The PDK used here is ASAP7 with modified .lib files: the timing, capacitance and power values were changed, while the .lef, .gds and wire RC files are unchanged. All results below are for the modified .lib, and differ from what the original PDK gives.

### src/rtl/imac_d4.sv
// Inverse Daubechies-4 synthesis MAC: {a,d} coefficient pairs in, reconstructed 8-bit pixel pairs out.
// Optional sticky saturation flag (port o_saturated) when IMAC_D4_SAT_FLAG_EN is defined.
module imac_d4 #(
    parameter int unsigned WIDTH     = 256,
    parameter int unsigned HEIGHT    = 256,
    parameter int unsigned COEF_W    = 16,
    parameter int unsigned COEF_FRAC = 4
) (
    input  logic                     clk,
    input  logic                     rst_n,
    input  logic [2*COEF_W-1:0]      coef_input,
    input  logic                     i_valid,
    input  logic                     last_coef,
    input  logic [$clog2(WIDTH)-1:0] i_row_column_pointer,
    input  logic [$clog2(WIDTH)-1:0] i_pixel_pointer,
    output logic                     o_ready,
    output logic [15:0]              pixel_output,
    output logic                     o_valid,
    output logic [$clog2(WIDTH)-1:0] o_row_column_pointer,
    output logic [$clog2(WIDTH)-1:0] o_pixel_pointer
`ifdef IMAC_D4_SAT_FLAG_EN
    ,
    output logic                     o_saturated
`endif
);

    localparam int unsigned PTR_W  = $clog2(WIDTH);
    localparam int unsigned H_W    = 16;
    localparam int unsigned SUM_W  = 32;
    localparam int unsigned FRAC_W = COEF_FRAC + 14;

    // Synthesis filter taps, Q2.14
    localparam logic signed [H_W-1:0] H0 = 16'sd7913;
    localparam logic signed [H_W-1:0] H1 = 16'sd13705;
    localparam logic signed [H_W-1:0] H2 = 16'sd3672;
    localparam logic signed [H_W-1:0] H3 = -16'sd2120;

    localparam logic signed [SUM_W-1:0] RND     = SUM_W'(64'd1 << (FRAC_W - 1));
    localparam logic signed [SUM_W-1:0] PIX_MAX = 32'sd255;

    if (WIDTH < 4 || HEIGHT < 1) begin : g_cfg_check
        $error("imac_d4: WIDTH must be >= 4 and HEIGHT >= 1");
    end

    typedef struct packed {
        logic signed [COEF_W-1:0] a;
        logic signed [COEF_W-1:0] d;
    } pair_t;

    typedef enum logic {
        ST_RUN,
        ST_WRAP
    } state_e;

    function automatic logic signed [SUM_W-1:0] mul(input logic signed [COEF_W-1:0] c,
                                                    input logic signed [H_W-1:0]    h);
        return SUM_W'(c) * SUM_W'(h);
    endfunction

    function automatic logic [7:0] sat8(input logic signed [SUM_W-1:0] v);
        if (v < 0) begin
            return 8'h00;
        end else if (v > PIX_MAX) begin
            return 8'hFF;
        end
        return v[7:0];
    endfunction

    pair_t            in_c;
    logic             first_c;

    state_e           state_q, state_d;
    pair_t            first_q, first_d;
    pair_t            prev_q, prev_d;
    logic [PTR_W-1:0] last_row_q, last_row_d;
    logic             line_act_q, line_act_d;

    logic             s0_vld_q, s0_vld_d;
    pair_t            s0_p_q, s0_p_d;
    pair_t            s0_c_q, s0_c_d;
    logic [PTR_W-1:0] s0_row_q, s0_row_d;
    logic [PTR_W-1:0] s0_pix_q, s0_pix_d;

    logic signed [SUM_W-1:0] prod_c [8];
    logic                    s1_vld_q;
    logic signed [SUM_W-1:0] s1_prod_q [8];
    logic [PTR_W-1:0]        s1_row_q, s1_pix_q;

    logic                    s2_vld_q;
    logic signed [SUM_W-1:0] s2_even_q, s2_odd_q;
    logic [PTR_W-1:0]        s2_row_q, s2_pix_q;

    logic signed [SUM_W-1:0] sh_e_c, sh_o_c;

    logic                    o_valid_q;
    logic [15:0]             pixel_q;
    logic [PTR_W-1:0]        o_row_q, o_pix_q;

    assign in_c    = pair_t'(coef_input);
    assign first_c = (i_pixel_pointer == '0);
    assign o_ready = (state_q == ST_RUN);

    // Pair sequencing: n=0 seeds first/prev, n>=1 issues (prev,cur), WRAP issues (last,first)
    always_comb begin : fsm_comb
        state_d    = state_q;
        first_d    = first_q;
        prev_d     = prev_q;
        last_row_d = last_row_q;
        line_act_d = line_act_q;
        s0_vld_d   = 1'b0;
        s0_p_d     = s0_p_q;
        s0_c_d     = s0_c_q;
        s0_row_d   = s0_row_q;
        s0_pix_d   = s0_pix_q;
        case (state_q)
            ST_RUN: begin
                if (i_valid) begin
                    if (first_c) begin
                        first_d    = in_c;
                        prev_d     = in_c;
                        last_row_d = i_row_column_pointer;
                        line_act_d = 1'b1;
                    end else if (line_act_q) begin
                        s0_vld_d   = 1'b1;
                        s0_p_d     = prev_q;
                        s0_c_d     = in_c;
                        s0_row_d   = i_row_column_pointer;
                        s0_pix_d   = i_pixel_pointer;
                        prev_d     = in_c;
                        last_row_d = i_row_column_pointer;
                        if (last_coef) begin
                            line_act_d = 1'b0;
                            state_d    = ST_WRAP;
                        end
                    end
                end
            end
            ST_WRAP: begin
                s0_vld_d = 1'b1;
                s0_p_d   = prev_q;
                s0_c_d   = first_q;
                s0_row_d = last_row_q;
                s0_pix_d = '0;
                state_d  = ST_RUN;
            end
            default: state_d = ST_RUN;
        endcase
    end

    always_ff @(posedge clk or negedge rst_n) begin : ctrl_ff
        if (!rst_n) begin
            state_q    <= ST_RUN;
            first_q    <= '0;
            prev_q     <= '0;
            last_row_q <= '0;
            line_act_q <= 1'b0;
            s0_vld_q   <= 1'b0;
            s0_p_q     <= '0;
            s0_c_q     <= '0;
            s0_row_q   <= '0;
            s0_pix_q   <= '0;
        end else begin
            state_q    <= state_d;
            first_q    <= first_d;
            prev_q     <= prev_d;
            last_row_q <= last_row_d;
            line_act_q <= line_act_d;
            s0_vld_q   <= s0_vld_d;
            s0_p_q     <= s0_p_d;
            s0_c_q     <= s0_c_d;
            s0_row_q   <= s0_row_d;
            s0_pix_q   <= s0_pix_d;
        end
    end

    // Products 0..3 feed the even pixel, 4..7 the odd pixel
    always_comb begin : prod_comb
        prod_c[0] = mul(s0_p_q.a, H2);
        prod_c[1] = mul(s0_p_q.d, H1);
        prod_c[2] = mul(s0_c_q.a, H0);
        prod_c[3] = mul(s0_c_q.d, H3);
        prod_c[4] = mul(s0_p_q.a, H3);
        prod_c[5] = mul(s0_p_q.d, H0);
        prod_c[6] = mul(s0_c_q.a, H1);
        prod_c[7] = mul(s0_c_q.d, H2);
    end

    always_ff @(posedge clk or negedge rst_n) begin : mul_ff
        if (!rst_n) begin
            s1_vld_q <= 1'b0;
            s1_row_q <= '0;
            s1_pix_q <= '0;
            for (int i = 0; i < 8; i++) begin
                s1_prod_q[i] <= '0;
            end
        end else begin
            s1_vld_q <= s0_vld_q;
            if (s0_vld_q) begin
                s1_prod_q <= prod_c;
                s1_row_q  <= s0_row_q;
                s1_pix_q  <= s0_pix_q;
            end
        end
    end

    always_ff @(posedge clk or negedge rst_n) begin : sum_ff
        if (!rst_n) begin
            s2_vld_q  <= 1'b0;
            s2_even_q <= '0;
            s2_odd_q  <= '0;
            s2_row_q  <= '0;
            s2_pix_q  <= '0;
        end else begin
            s2_vld_q <= s1_vld_q;
            if (s1_vld_q) begin
                s2_even_q <= s1_prod_q[0] + s1_prod_q[1] + s1_prod_q[2] + s1_prod_q[3];
                s2_odd_q  <= s1_prod_q[4] - s1_prod_q[5] + s1_prod_q[6] - s1_prod_q[7];
                s2_row_q  <= s1_row_q;
                s2_pix_q  <= s1_pix_q;
            end
        end
    end

    // Round half-up then drop the fractional bits
    assign sh_e_c = (s2_even_q + RND) >>> FRAC_W;
    assign sh_o_c = (s2_odd_q + RND) >>> FRAC_W;

    always_ff @(posedge clk or negedge rst_n) begin : out_ff
        if (!rst_n) begin
            o_valid_q <= 1'b0;
            pixel_q   <= '0;
            o_row_q   <= '0;
            o_pix_q   <= '0;
        end else begin
            o_valid_q <= s2_vld_q;
            if (s2_vld_q) begin
                pixel_q <= {sat8(sh_e_c), sat8(sh_o_c)};
                o_row_q <= s2_row_q;
                o_pix_q <= s2_pix_q;
            end
        end
    end

    assign o_valid              = o_valid_q;
    assign pixel_output         = pixel_q;
    assign o_row_column_pointer = o_row_q;
    assign o_pixel_pointer      = o_pix_q;

`ifdef IMAC_D4_SAT_FLAG_EN
    logic sat_q;
    logic sat_clr_c;
    logic clamp_c;

    assign sat_clr_c = i_valid && (state_q == ST_RUN) && first_c;
    assign clamp_c   = s2_vld_q && ((sh_e_c < 0) || (sh_e_c > PIX_MAX) ||
                                    (sh_o_c < 0) || (sh_o_c > PIX_MAX));

    // A clamp landing in the same cycle as a new line start still sets the flag
    always_ff @(posedge clk or negedge rst_n) begin : sat_ff
        if (!rst_n) begin
            sat_q <= 1'b0;
        end else if (clamp_c) begin
            sat_q <= 1'b1;
        end else if (sat_clr_c) begin
            sat_q <= 1'b0;
        end
    end

    assign o_saturated = sat_q;
`endif

endmodule

### config.mk
export PLATFORM = asap7
export DESIGN_NAME = imac_d4
export DESIGN_NICKNAME = d
export VERILOG_FILES = /design/src/rtl/imac_d4.sv
export SDC_FILE = /design/constraint.sdc
export NUM_CORES = 2
export LEC_CHECK = 0
export BC_NLDM_LIB_FILES = /design/modified/asap7sc7p5t_AO_RVT_FF_nldm_211120.lib /design/modified/asap7sc7p5t_INVBUF_RVT_FF_nldm_220122.lib /design/modified/asap7sc7p5t_OA_RVT_FF_nldm_211120.lib /design/modified/asap7sc7p5t_SIMPLE_RVT_FF_nldm_211120.lib /design/modified/asap7sc7p5t_SEQ_RVT_FF_nldm_220123.lib
export BUFFER_PORTS_ARGS = -buffer_cell BUFx2_ASAP7_75t_R
export CAP_MARGIN = 20
export CORE_MARGIN = 1
export CORE_UTILIZATION = 40
export CORNER = BC
export DETAILED_ROUTE_END_ITERATION = 8
export SYNTH_ARGS = -nofsm -noshare
export SYNTH_HDL_FRONTEND = slang
export SYNTH_SLANG_ARGS = --single-unit
export TNS_END_PERCENT = 5
### constraint.sdc
# times in ps, capacitances in fF
create_clock -name clk -period 2220 [get_ports clk]
set_input_delay 666 -clock clk [delete_from_list [all_inputs] [get_ports clk]]
set_output_delay 666 -clock clk [all_outputs]
set_load 1 [all_outputs]
### asap7_excerpts/config.mk
# Excerpt of asap7/config.mk
# A value set with ?= is a default, which the design's own settings replace.
export DONT_USE_CELLS          = *x1p*_ASAP7* *xp*_ASAP7*
export DONT_USE_CELLS          += SDF* ICG*
export IO_PLACER_H             ?= M4
export IO_PLACER_V             ?= M5
export MIN_ROUTING_LAYER       ?= M2
export MIN_CLK_ROUTING_LAYER   ?= M4
export MAX_ROUTING_LAYER       ?= M7
### asap7_excerpts/tech.lef
# Excerpt of asap7/lef/asap7_tech_1x_201209.lef
LAYER M1
  TYPE ROUTING ;
  DIRECTION VERTICAL ;
  PITCH 0.036 ;
  WIDTH 0.018 ;
END M1
LAYER M2
  TYPE ROUTING ;
  DIRECTION HORIZONTAL ;
  WIDTH 0.018 ;
  PITCH 0.045 0.036 ;
END M2
LAYER M3
  TYPE ROUTING ;
  DIRECTION VERTICAL ;
  PITCH 0.036 ;
  WIDTH 0.018 ;
END M3
LAYER M4
  TYPE ROUTING ;
  DIRECTION HORIZONTAL ;
  PITCH 0.048 ;
  WIDTH 0.024 ;
END M4
LAYER M5
  TYPE ROUTING ;
  DIRECTION VERTICAL ;
  PITCH 0.048 ;
  WIDTH 0.024 ;
END M5
LAYER M6
  TYPE ROUTING ;
  DIRECTION HORIZONTAL ;
  PITCH 0.064 ;
  WIDTH 0.032 ;
END M6
LAYER M7
  TYPE ROUTING ;
  DIRECTION VERTICAL ;
  PITCH 0.064 ;
  WIDTH 0.032 ;
  TYPE ROUTING ;
  DIRECTION VERTICAL ;
END M7
# Excerpt of asap7/lef/asap7sc7p5t_28_R_1x_220121a.lef
SITE asap7sc7p5t
  CLASS CORE ;
  SIZE 0.054 BY 0.270 ;
END asap7sc7p5t
### asap7_excerpts/setRC.tcl
# Excerpt of asap7/setRC.tcl
# kohm/um and fF/um, for estimates until the routed wires are extracted.
set_layer_rc -layer M2 -resistance 4.62311E-02 -capacitance 1.84542E-01
set_layer_rc -layer M3 -resistance 3.63251E-02 -capacitance 1.53955E-01
set_layer_rc -layer M4 -resistance 2.03083E-02 -capacitance 1.89434E-01
set_layer_rc -layer M5 -resistance 1.93005E-02 -capacitance 1.71593E-01
set_layer_rc -layer M6 -resistance 1.18619E-02 -capacitance 1.76146E-01
set_layer_rc -layer M7 -resistance 1.25311E-02 -capacitance 1.47030E-01
set_wire_rc -signal -resistance 3.23151E-02 -capacitance 1.73323E-01
set_wire_rc -clock -resistance 5.13971E-02 -capacitance 1.44549E-01
### asap7_excerpts/modified/cells.lib
/* modified .lib (not the original values) */
/* An excerpt, not the whole library; the values are the modified ones that the flow read. It holds,
   for a selection of cell families, the type with the most total area after synthesis. It also
   covers part of the worst setup path after layout. Delay tables are given for some arcs of that
   path, cut to the rows and columns near its slews and loads. Where several tables fit an arc's
   edges, the slowest sets its delay; tables that set no delay on this path are left out. The other
   tables are samples, cut to their first index points. All files have the units and conditions of
   the first. Other cells, attributes and tables are omitted. */
/* /design/modified/asap7sc7p5t_AO_RVT_FF_nldm_211120.lib (modified) */
library (asap7sc7p5t_AO_RVT_FF_nldm_211120) {
  delay_model : table_lookup;
  capacitive_load_unit (1,ff);
  leakage_power_unit : "1pW";
  time_unit : "1ps";
  voltage_unit : "1V";
  input_threshold_pct_fall : 50;
  input_threshold_pct_rise : 50;
  nom_voltage : 0.77;
  output_threshold_pct_fall : 50;
  output_threshold_pct_rise : 50;
  slew_lower_threshold_pct_fall : 10;
  slew_lower_threshold_pct_rise : 10;
  slew_upper_threshold_pct_fall : 90;
  slew_upper_threshold_pct_rise : 90;
  lu_table_template (delay_template_7x7_x1) {
    variable_1 : input_net_transition;
    variable_2 : total_output_net_capacitance;
  }
  cell (AO21x1_ASAP7_75t_R) {
    area : 0.08748;
    leakage_power () {
      value : 92.6771;
    }
    pin (Y) {
      direction : output;
      function : "(A1 * A2) + (B)";
      timing () {
        related_pin : "B";
        timing_sense : positive_unate;
        timing_type : combinational;
        when : "(!A1 * A2)";
        cell_fall (delay_template_7x7_x1) {
          index_1 ("20, 40");
          index_2 ("0.72, 1.44");
          values ( \
            "24.3737, 27.3302", \
            "28.6954, 31.765" \
          );
        }
      }
    }
    pin (A1) {
      direction : input;
      capacitance : 0.657208;
    }
    pin (A2) {
      direction : input;
      capacitance : 0.672223;
    }
    pin (B) {
      direction : input;
      capacitance : 0.672531;
    }
  }
}
/* /design/modified/asap7sc7p5t_INVBUF_RVT_FF_nldm_220122.lib (modified) */
library (asap7sc7p5t_INVBUF_RVT_FF_nldm_211120) {
  lu_table_template (delay_template_7x7_x1) {
    variable_1 : input_net_transition;
    variable_2 : total_output_net_capacitance;
  }
  cell (BUFx2_ASAP7_75t_R) {
    area : 0.0729;
    leakage_power () {
      value : 112.202;
    }
    pin (Y) {
      direction : output;
      function : "A";
    }
    pin (A) {
      direction : input;
      capacitance : 0.69245;
    }
  }
  cell (BUFx3_ASAP7_75t_R) {
    area : 0.08748;
    pin (Y) {
      direction : output;
      function : "A";
      timing () {
        related_pin : "A";
        timing_sense : positive_unate;
        timing_type : combinational;
        cell_rise (delay_template_7x7_x1) {
          index_1 ("80, 160");
          index_2 ("46.08, 92.16");
          values ( \
            "57.8231, 94.1656", \
            "63.3336, 99.5759" \
          );
        }
      }
    }
    pin (A) {
      direction : input;
      capacitance : 0.832216;
    }
  }
  cell (INVx1_ASAP7_75t_R) {
    area : 0.04374;
    leakage_power () {
      value : 45.6627;
    }
    pin (Y) {
      direction : output;
      function : "!A";
      timing () {
        related_pin : "A";
        timing_sense : negative_unate;
        timing_type : combinational;
        cell_rise (delay_template_7x7_x1) {
          index_1 ("5, 10, 20");
          index_2 ("0.72, 1.44");
          values ( \
            "6.8984, 9.52142", \
            "8.86151, 11.755", \
            "11.6397, 15.4832" \
          );
        }
      }
    }
    pin (A) {
      direction : input;
      capacitance : 0.690553;
    }
  }
}
/* /design/modified/asap7sc7p5t_OA_RVT_FF_nldm_211120.lib (modified) */
library (asap7sc7p5t_OA_RVT_FF_nldm_211120) {
  lu_table_template (delay_template_7x7_x1) {
    variable_1 : input_net_transition;
    variable_2 : total_output_net_capacitance;
  }
  cell (OA21x2_ASAP7_75t_R) {
    area : 0.10206;
    leakage_power () {
      value : 170.486;
    }
    pin (Y) {
      direction : output;
      function : "(A1 * B) + (A2 * B)";
      timing () {
        related_pin : "A1";
        timing_sense : positive_unate;
        timing_type : combinational;
        cell_rise (delay_template_7x7_x1) {
          index_1 ("5, 10");
          index_2 ("1.44, 2.88");
          values ( \
            "14.9911, 17.4166", \
            "16.3919, 18.818" \
          );
        }
      }
    }
    pin (A1) {
      direction : input;
      capacitance : 0.723478;
    }
    pin (A2) {
      direction : input;
      capacitance : 0.758733;
    }
    pin (B) {
      direction : input;
      capacitance : 0.744496;
    }
  }
}
/* /design/modified/asap7sc7p5t_SIMPLE_RVT_FF_nldm_211120.lib (modified) */
library (asap7sc7p5t_SIMPLE_RVT_FF_nldm_250407) {
  lu_table_template (delay_template_7x7) {
    variable_1 : input_net_transition;
    variable_2 : total_output_net_capacitance;
  }
  power_lut_template (power_template_7x7) {
    variable_1 : input_transition_time;
    variable_2 : total_output_net_capacitance;
  }
  cell (AND2x2_ASAP7_75t_R) {
    area : 0.08748;
    cell_leakage_power : 164.501;
    leakage_power () {
      value : 164.501;
    }
    pin (Y) {
      direction : output;
      function : "(A * B)";
    }
    pin (A) {
      direction : input;
      capacitance : 0.508974;
    }
    pin (B) {
      direction : input;
      capacitance : 0.51931;
    }
  }
  cell (AND3x2_ASAP7_75t_R) {
    area : 0.10206;
    pin (Y) {
      direction : output;
      function : "(A * B * C)";
      timing () {
        related_pin : "C";
        timing_sense : positive_unate;
        timing_type : combinational;
        cell_rise (delay_template_7x7) {
          index_1 ("40, 80");
          index_2 ("11.52, 23.04");
          values ( \
            "55.7105, 76.8747", \
            "60.2463, 81.6041" \
          );
        }
      }
    }
    pin (A) {
      direction : input;
      capacitance : 0.588713;
    }
    pin (B) {
      direction : input;
      capacitance : 0.551102;
    }
    pin (C) {
      direction : input;
      capacitance : 0.580966;
    }
  }
  cell (FAx1_ASAP7_75t_R) {
    area : 0.20412;
    cell_leakage_power : 173.062;
    leakage_power () {
      value : 173.062;
    }
    pin (CON) {
      direction : output;
      function : "(!A * !B) + (!A * !CI) + (!B * !CI)";
      timing () {
        related_pin : "A";
        timing_sense : negative_unate;
        timing_type : combinational;
        cell_rise (delay_template_7x7) {
          index_1 ("5, 10, 20");
          index_2 ("0.72, 1.44, 2.88");
          values ( \
            "15.1698, 19.2521, 27.3269", \
            "16.6324, 20.7284, 28.8273", \
            "19.308, 23.4038, 31.523" \
          );
        }
      }
      internal_power () {
        related_pin : "CI";
        rise_power (power_template_7x7) {
          index_1 ("5, 10");
          index_2 ("0.72, 1.44, 2.88");
          values ( \
            "0.546882, 0.550649, 0.553423", \
            "0.538834, 0.54474, 0.549842" \
          );
        }
      }
    }
    pin (SN) {
      direction : output;
      function : "(A * B * !CI) + (A * !B * CI) + (!A * B * CI) + (!A * !B * !CI)";
    }
    pin (A) {
      direction : input;
      capacitance : 2.47237;
    }
    pin (B) {
      direction : input;
      capacitance : 2.7128;
    }
    pin (CI) {
      direction : input;
      capacitance : 1.99806;
    }
  }
  cell (NAND2x1_ASAP7_75t_R) {
    area : 0.08748;
    cell_leakage_power : 68.6414;
    leakage_power () {
      value : 68.6414;
    }
    pin (Y) {
      direction : output;
      function : "(!A) + (!B)";
      timing () {
        related_pin : "A";
        timing_sense : negative_unate;
        timing_type : combinational;
        cell_rise (delay_template_7x7) {
          index_1 ("5, 10");
          index_2 ("0.72, 1.44");
          values ( \
            "10.0039, 12.5868", \
            "12.1182, 14.7166" \
          );
        }
      }
    }
    pin (A) {
      direction : input;
      capacitance : 1.23004;
    }
    pin (B) {
      direction : input;
      capacitance : 1.23183;
    }
  }
  cell (NOR2x1_ASAP7_75t_R) {
    area : 0.08748;
    cell_leakage_power : 55.0475;
    leakage_power () {
      value : 55.0475;
    }
    pin (Y) {
      direction : output;
      function : "(!A * !B)";
      timing () {
        related_pin : "B";
        timing_sense : negative_unate;
        timing_type : combinational;
        cell_rise (delay_template_7x7) {
          index_1 ("10, 20, 40");
          index_2 ("5.76, 11.52");
          values ( \
            "24.2215, 41.4949", \
            "27.9183, 45.2259", \
            "35.2054, 52.7856" \
          );
        }
      }
    }
    pin (A) {
      direction : input;
      capacitance : 1.13302;
    }
    pin (B) {
      direction : input;
      capacitance : 1.14836;
    }
  }
  cell (OR2x2_ASAP7_75t_R) {
    area : 0.08748;
    cell_leakage_power : 145.247;
    leakage_power () {
      value : 145.247;
    }
    pin (Y) {
      direction : output;
      function : "(A) + (B)";
      timing () {
        related_pin : "B";
        timing_sense : positive_unate;
        timing_type : combinational;
        cell_rise (delay_template_7x7) {
          index_1 ("80, 160");
          index_2 ("23.04, 46.08, 92.16");
          values ( \
            "70.3111, 108.071, 183.439", \
            "78.9126, 116.65, 192.153" \
          );
        }
      }
    }
    pin (A) {
      direction : input;
      capacitance : 0.614307;
    }
    pin (B) {
      direction : input;
      capacitance : 0.612085;
    }
  }
  cell (TIEHIx1_ASAP7_75t_R) {
    area : 0.04374;
    cell_leakage_power : 0.882143;
    leakage_power () {
      value : 0.882143;
    }
    pin (H) {
      direction : output;
      function : "1";
    }
  }
  cell (XNOR2x2_ASAP7_75t_R) {
    area : 0.16038;
    cell_leakage_power : 285.575;
    leakage_power () {
      value : 285.575;
    }
    pin (Y) {
      direction : output;
      function : "(A * B) + (!A * !B)";
      timing () {
        related_pin : "A";
        timing_sense : non_unate;
        timing_type : combinational;
        cell_rise (delay_template_7x7) {
          index_1 ("5, 10, 20");
          index_2 ("1.44, 2.88, 5.76");
          values ( \
            "23.6382, 26.2231, 30.8638", \
            "24.9554, 27.5464, 32.1824", \
            "27.2607, 29.8484, 34.4964" \
          );
        }
      }
      internal_power () {
        related_pin : "B";
        rise_power (power_template_7x7) {
          index_1 ("5, 10");
          index_2 ("1.44, 2.88");
          values ( \
            "1.15313, 1.17133", \
            "1.14212, 1.15923" \
          );
        }
      }
    }
    pin (A) {
      direction : input;
      capacitance : 1.13635;
    }
    pin (B) {
      direction : input;
      capacitance : 1.06506;
    }
  }
}
/* /design/modified/asap7sc7p5t_SEQ_RVT_FF_nldm_220123.lib (modified) */
library (asap7sc7p5t_SEQ_RVT_FF_nldm_220123) {
  lu_table_template (delay_template_7x7) {
    variable_1 : input_net_transition;
    variable_2 : total_output_net_capacitance;
  }
  power_lut_template (passive_power_template_7x1) {
    variable_1 : input_transition_time;
  }
  cell (DFFASRHQNx1_ASAP7_75t_R) {
    area : 0.37908;
    leakage_power () {
      value : 171.604;
    }
    pin (QN) {
      direction : output;
      function : "IQN";
      timing () {
        related_pin : "CLK";
        timing_sense : non_unate;
        timing_type : rising_edge;
        cell_rise (delay_template_7x7) {
          index_1 ("5, 10");
          index_2 ("0.72, 1.44, 2.88");
          values ( \
            "37.6828, 41.2853, 47.2315", \
            "39.2282, 42.841, 48.7901" \
          );
        }
      }
    }
    pin (CLK) {
      direction : input;
      capacitance : 0.457868;
      internal_power () {
        when : "(!D * !RESETN * !SETN * !QN)";
        rise_power (passive_power_template_7x1) {
          index_1 ("5, 10, 20");
          values ( \
            "0.51513, 0.507676, 0.500457" \
          );
        }
      }
    }
    pin (D) {
      direction : input;
      capacitance : 0.56732;
    }
    pin (RESETN) {
      direction : input;
      capacitance : 0.730647;
    }
    pin (SETN) {
      direction : input;
      capacitance : 1.05966;
    }
    ff (IQN,IQNN) {
      clear : "!SETN";
      clocked_on : "CLK";
      next_state : "!D";
      preset : "!RESETN";
    }
  }
}
(results with the modified .lib)
Word level (Yosys, flattened, before mapping):

Cells that the tools add are included.

* register bits: 530
* input port bits: 52
* output and inout bits: 34
* word-level logic and storage cells: 106

* add/subtract/negate cells: 8
* multiply operators: 8
* order comparisons: 4
* equal/unequal tests: 3
* mux-type cells: 42
* bitwise operators: 1
* reduce and logical (&&, ||, !) cells: 6

Operator list (number)
* 32-bit 2-to-1 mux: 7
* 32-bit adder: 4
* 32-bit case mux with 2 select lines: 2
* 16-bit by 10-bit multiplier with 26-bit output (second input constant): 4
* 8-bit 2-to-1 mux: 13
* 32-bit by 19-bit adder with 32-bit output (second input constant): 2
* 32-bit subtractor: 2
* 16-bit by 15-bit multiplier with 31-bit output (second input constant): 2
* 16-bit by 14-bit multiplier with 30-bit output (second input constant): 2
* 8-bit case mux with 2 select lines: 2
* 14-bit by 9-bit greater-than comparator with 1-bit output (second input constant): 2
* 14-bit by 1-bit < comparator with 1-bit output (second input constant): 2
* 1-bit 2-to-1 mux: 16
* 3-bit AND reduction: 3
* 8-bit logical NOT: 1
* 2-bit inequality test (second input constant): 2
* 1-bit case mux with 2 select lines: 2
* 2-bit by 1-bit inequality test with 1-bit output (second input constant): 1
* 2-bit AND reduction: 1
* 2-bit nonzero test: 1
* 1-bit inverter: 1

Depth between registers and ports, before layout:

* word-level depth: 6
* mapped depth: 27
* gate-level depth less buffers: 25

Worst setup path before layout:

Ideal clock, no wire load.

* kind: input-to-reg
* start point: input i_pixel_pointer[7]
* end point: register s0_p_q[13] (netlist name)
* setup time: 15.1 ps
* data arrival time: 846.6 ps
* required time: 2204.9 ps
* setup slack: 1358.4 ps
* cell stages on the path: 8
* buffers on the path: 2
* path through: OR4x1 -> NOR2x1 -> OA21x2 -> INVx1 -> BUFx2 -> BUFx2 -> NAND2x1 -> OA21x2

* longest elaborated chain between the ends: 3

RTL lines
* start: declaration: line 15 `input logic [$clog2(WIDTH)-1:0] i_pixel_pointer,`
* 8-bit logical NOT: line 100 `assign first_c = (i_pixel_pointer == '0);`
* 2-bit inequality test (no line)
* 3-bit AND reduction (no line)
* end signal: assignment: line 169 `s0_p_q <= s0_p_d;`
* end: declaration: line 79 `pair_t s0_p_q, s0_p_d;`

No other way between the ends.
A chain may end at the register's enable or synchronous reset.

Worst setup path after layout:

* start point: input i_pixel_pointer[3]
* end point: register prev_q[30] (netlist name)

* longest elaborated chain between the ends: 3
* elaborated cells on any way between the ends: 4
* those cells by class: mux (1); reduce/logical (3)

RTL lines
* 8-bit logical NOT *: line 100
* 2-bit nonzero test (no line)
* 3-bit AND reduction (no line)
* end signal: assignment: line 165 `prev_q <= prev_d;`
* end: declaration: line 74 `pair_t prev_q, prev_d;`

Every way passes the cells marked *; elsewhere a longest branch is shown, timed or not.

The excerpt's cells in the synthesized netlist:

Cells by type
* DFFASRHQNx1: number 454, total area 172.102 um^2
* FAx1: number 639, total area 130.433 um^2
* XNOR2x2: number 562, total area 90.134 um^2
* INVx1: number 1020, total area 44.615 um^2
* AO21x1: number 370, total area 32.368 um^2
* OA21x2: number 305, total area 31.128 um^2
* AND2x2: number 347, total area 30.356 um^2
* NAND2x1: number 330, total area 28.868 um^2
* NOR2x1: number 261, total area 22.832 um^2
* BUFx2: number 238, total area 17.350 um^2
* OR2x2: number 185, total area 16.184 um^2
* BUFx3: number 3, total area 0.262 um^2
* AND3x2: number 2, total area 0.204 um^2
* TIEHIx1: number 1, total area 0.044 um^2
* other types (39): number 1111, total area 148.512 um^2
* all cells: number 5828, total area 765.392 um^2

Slew, load and delay along the final worst setup path:

Extracted parasitics: loads include the wires, and delays are computed at the effective capacitance, not at the whole load.

* kind: input-to-reg
* input arrival: 666.0 ps

Arc by arc
* BUFx2: pins A->Y, transitions fall->fall, input wire delay 0.1 ps, slew at the input 0.2 ps, output load 1.31 fF, cell delay 10.3 ps
* OR4x1: pins D->Y, transitions fall->fall, input wire delay 0.1 ps, slew at the input 5.9 ps, output load 1.33 fF, cell delay 34.7 ps
* NOR2x1: pins B->Y, transitions fall->rise, input wire delay 0.1 ps, slew at the input 16.3 ps, output load 7.75 fF, cell delay 29.3 ps
* AND3x2: pins C->Y, transitions rise->rise, input wire delay 7.2 ps, slew at the input 64.8 ps, output load 18.74 fF, cell delay 65.5 ps
* OR2x2: pins B->Y, transitions rise->rise, input wire delay 0.4 ps, slew at the input 93.9 ps, output load 24.65 fF, cell delay 69.5 ps
* BUFx3: pins A->Y, transitions rise->rise, input wire delay 11.4 ps, slew at the input 108.4 ps, output load 67.26 fF, cell delay 59.5 ps
* NOR2x1: pins B->Y, transitions rise->fall, input wire delay 26.9 ps, slew at the input 158.7 ps, output load 0.89 fF, cell delay 22.9 ps
* AO21x1: pins B->Y, transitions fall->fall, input wire delay 0.1 ps, slew at the input 31.3 ps, output load 0.64 fF, cell delay 26.5 ps

* data arrival time: 1030.6 ps
* required time: 2274.4 ps
* setup slack: 1243.8 ps

(results with the modified .lib)
==> impl_metrics.csv <==
group,metric,value,unit
run_status,status,"complete, but fails checks",
run_status,violations,"max-slew violations",
layout,nets,6870,
floorplan,core_area,1900,um^2
critical_path,rr_endpoint,"s1_prod_q[119]",
cts,cts_sinks,454,
sta,rsz0062_at_grt,"no",
cts,clock-root-buffer,"BUFx16f",
synthesis,avgSynthCellArea,0.131,um^2
cts,h-tree-depth,1,
placement,post-dp-hpwl,14300,um
global_route,grtUsageTotal,9.94,%
route,viasPerCell,7.54,
sta,finalCritPeriodShare,44.0,%
global_route,top_usage_layer,"M2",
sta,report.final.slew_viol_count,39,
sta,fin_setup_tns,0,ps
critical_path,crit_required,2274,ps
synthesis,synth_async_sr_flop_share,100,%
critical_path,worstPathArrival,1031,ps
worst_hold_path,min_path_type,"flop to flop",
route,wl_m2,6770,um
critical_path,worstReg2RegStart,"s0_p_q[19]",
floorplan,die_w,45.7,um
cts,cts_tree,"done",
floorplan,die_area,2090,um^2
sta,tightest_slew,361,ps
layout,final_util,42.2,%
cts,ctsResizeCount,0,
critical_path,crit_start,"i_pixel_pointer[3]",
sta,period_minus_slack,976,ps
route,drt_wl_total,17500,um
cts,cts_setup_buffers,0,
cts,cts_buffers,23,
global_route,grt_pass1_wl,26300,um
sta,clock.fmax,1020,MHz
synthesis,ys_types,53,
floorplan,io_pins,86,
synthesis,synth_seq_area_share,22.5,%
global_route,use_m4,2.50,%
route,wl_m4,1860,um
cts,cts_hold_buf,0,
critical_path,reg2reg_depth,18,
global_route,overflow,0,
sta,hold_violations,0,
critical_path,startpoint_type,"input pin",
route,wl_per_cell,2.65,um
placement,portBuffers,85,
floorplan,num_rows,161,
layout,drive_gt1_share,35.3,%
route,drtPass1Iterations,4,
worst_hold_path,hp-start,"s2_odd_q[28]",
global_route,grt_pass1_vias,43900,
synthesis,synth_ff_type,"DFFASRHQNx1",
critical_path,rrSetupSlack,1247,ps
global_route,grt_max_degree,123,
sta,setup_viol,0,
critical_path,cp-end-kind,"flop",
route,drcViolationCount,0,
sta,fin_worst_skew,13.8,ps
critical_path,cp_max_fo,60,
layout,antennaDiodeCount,0,
cts,clk_pin_slew,13,ps
cts,ctsLongestPathBuffers,3,
global_route,m3_usage,20.2,%
cts,clock_latency,70,ps
synthesis,yosysWarnings,1,
global_route,use_m2,25.1,%
sta,max_slew_margin,-12.7,%
synthesis,synth_seq_cells,454,
route,vias,49800,
floorplan,die_h,45.7,um
synthesis,synth_area,765,um^2
route,dr.first_iter.drc_count,1362,
critical_path,cp-endpoint,"prev_q[30]",
route,m3_length,8670,um
placement,finalWeightedCongestion,0.612,
synthesis,synthCells,5828,
route,antenna_left,0,
floorplan,initial_core_util,40.3,%
layout,syn2layout_area_growth,4.67,%
job,max-cap-violations,0,
critical_path,critical_path_class,"input pin to flop",
through the flow:
| step | area (um^2) | std cells | hold slack [ps] | worst slack, ps |
|---|---|---|---|---|
| final | 801 | 6598 | 40.7 | 1244 |
| after global routing | 801 | 6598 | 42.6 | 1213 |
| after CTS | 800 | 6595 | 41.1 | 1250 |
| after detailed placement | 788 | 6554 | 40.8 | 1189 |
| after global placement | 788 | 6554 | 40.3 | 1194 |
| after floorplan | 785 | 6281 | 38.9 | 1358 |
metal layers:
| metal | vias up | share of wire, % |
|---|---|---|
| M4 | 86 | 11 |
| M3 | 2748 | 50 |
| M1 | 17200 | - |
| M5 | 0 | 0.96 |
| M2 | 29700 | 39 |
| M7 | - | 0 |
| M6 | 0 | 0 |
cell type report:
type	count	area, um^2
multi-input cells	4099	530
flip-flops and latches	454	172
tie cells	454	19.9
well taps	403	11.8
clock buffers	27	10.2
repair buffers	121	10.5
clock inverters	14	2.00
inverters	1026	45.2
fillers	9354	1100
state kept, by name, summed over array words and instances, names as in the netlist, 15 cells and up:
name and count:
s2_even_q 15, s0_c_q 32, s0_p_q 32, first_q 32, s1_prod_q 202, s2_odd_q 15
pixel_output 16, prev_q 32
Yosys cell counts, drive strengths merged, types with 3 or more instances:
library cell | n | area (um^2)
AO31 | 8 | 1.87
OA22 | 19 | 2.77
AOI221 | 5 | 1.02
OR2 | 185 | 16.2
OA222 | 46 | 8.05
AO32 | 10 | 1.17
OAI22 | 10 | 1.46
AO221 | 34 | 4.96
AO22 | 32 | 4.20
OA211 | 62 | 7.23
AND3 | 79 | 6.94
AND2 | 348 | 30.5
NAND2 | 330 | 28.9
NAND3 | 8 | 1.28
OA221 | 4 | 0.933
DFFASRHQN | 454 | 172
OAI21 | 71 | 8.28
AOI22 | 10 | 1.46
BUF | 248 | 18.6
XNOR2 | 565 | 90.7
AO222 | 3 | 0.525
AND5 | 3 | 0.350
XOR2 | 260 | 41.7
NOR3 | 9 | 1.44
AOI21 | 60 | 7.00
OR3 | 118 | 10.4
AOI211 | 3 | 0.525
OA31 | 14 | 3.06
OR4 | 17 | 1.74
AO21 | 375 | 32.9
AND4 | 8 | 0.816
MAJ | 179 | 23.5
NOR2 | 262 | 23.0
INV | 1026 | 45.1
FA | 639 | 130
OA21 | 305 | 31.1
OR5 | 6 | 0.700
AO211 | 10 | 2.33
placed cells by master, fill, tap and decap left out, types with 76 or more instances in the layout:
master       instances
AND2x2             347
AND3x1              76
AO21x1             370
BUFx2               84
DFFASRHQNx1        454
FAx1               639
INVx1             1017
MAJx2              179
NAND2x1            330
NOR2x1             261
OA21x2             305
OR2x2              185
OR3x1              116
TIEHIx1            454
XNOR2x2            562
XOR2x2             258
cells by family after synthesis:
logic type,after synthesis,share of synthesized area [%]
buf+inv,1274,8.32
xor+xnor,825,17.3
flops,454,22.5
compound gates,1083,15.8
simple gates,1373,16.0
other cells,1,0.00571
fa+ha+maj,818,20.1
worst max-delay path, stage by stage:
cell and delay [ps]:
BUFx2 10, OR4x1 35, NOR2x1 29, AND3x2 66
OR2x2 70, BUFx3 60, NOR2x1 23, AO21x1 26
worst min path at each step:
| stage | cells past startpoint | end |
|---|---|---|
| 2_1_floorplan | 1 | s2_odd_q[28] |
| 3_5_place_dp | 1 | s2_odd_q[28] |
| 6_report | 1 | s2_odd_q[28] |
| 3_3_place_gp | 1 | s2_odd_q[28] |
| 5_1_grt | 1 | s2_odd_q[28] |
| 4_1_cts | 1 | s2_odd_q[28] |
Power is not shown: default switching activity piles up to over one toggle a cycle in this logic, so the estimate is an artifact.
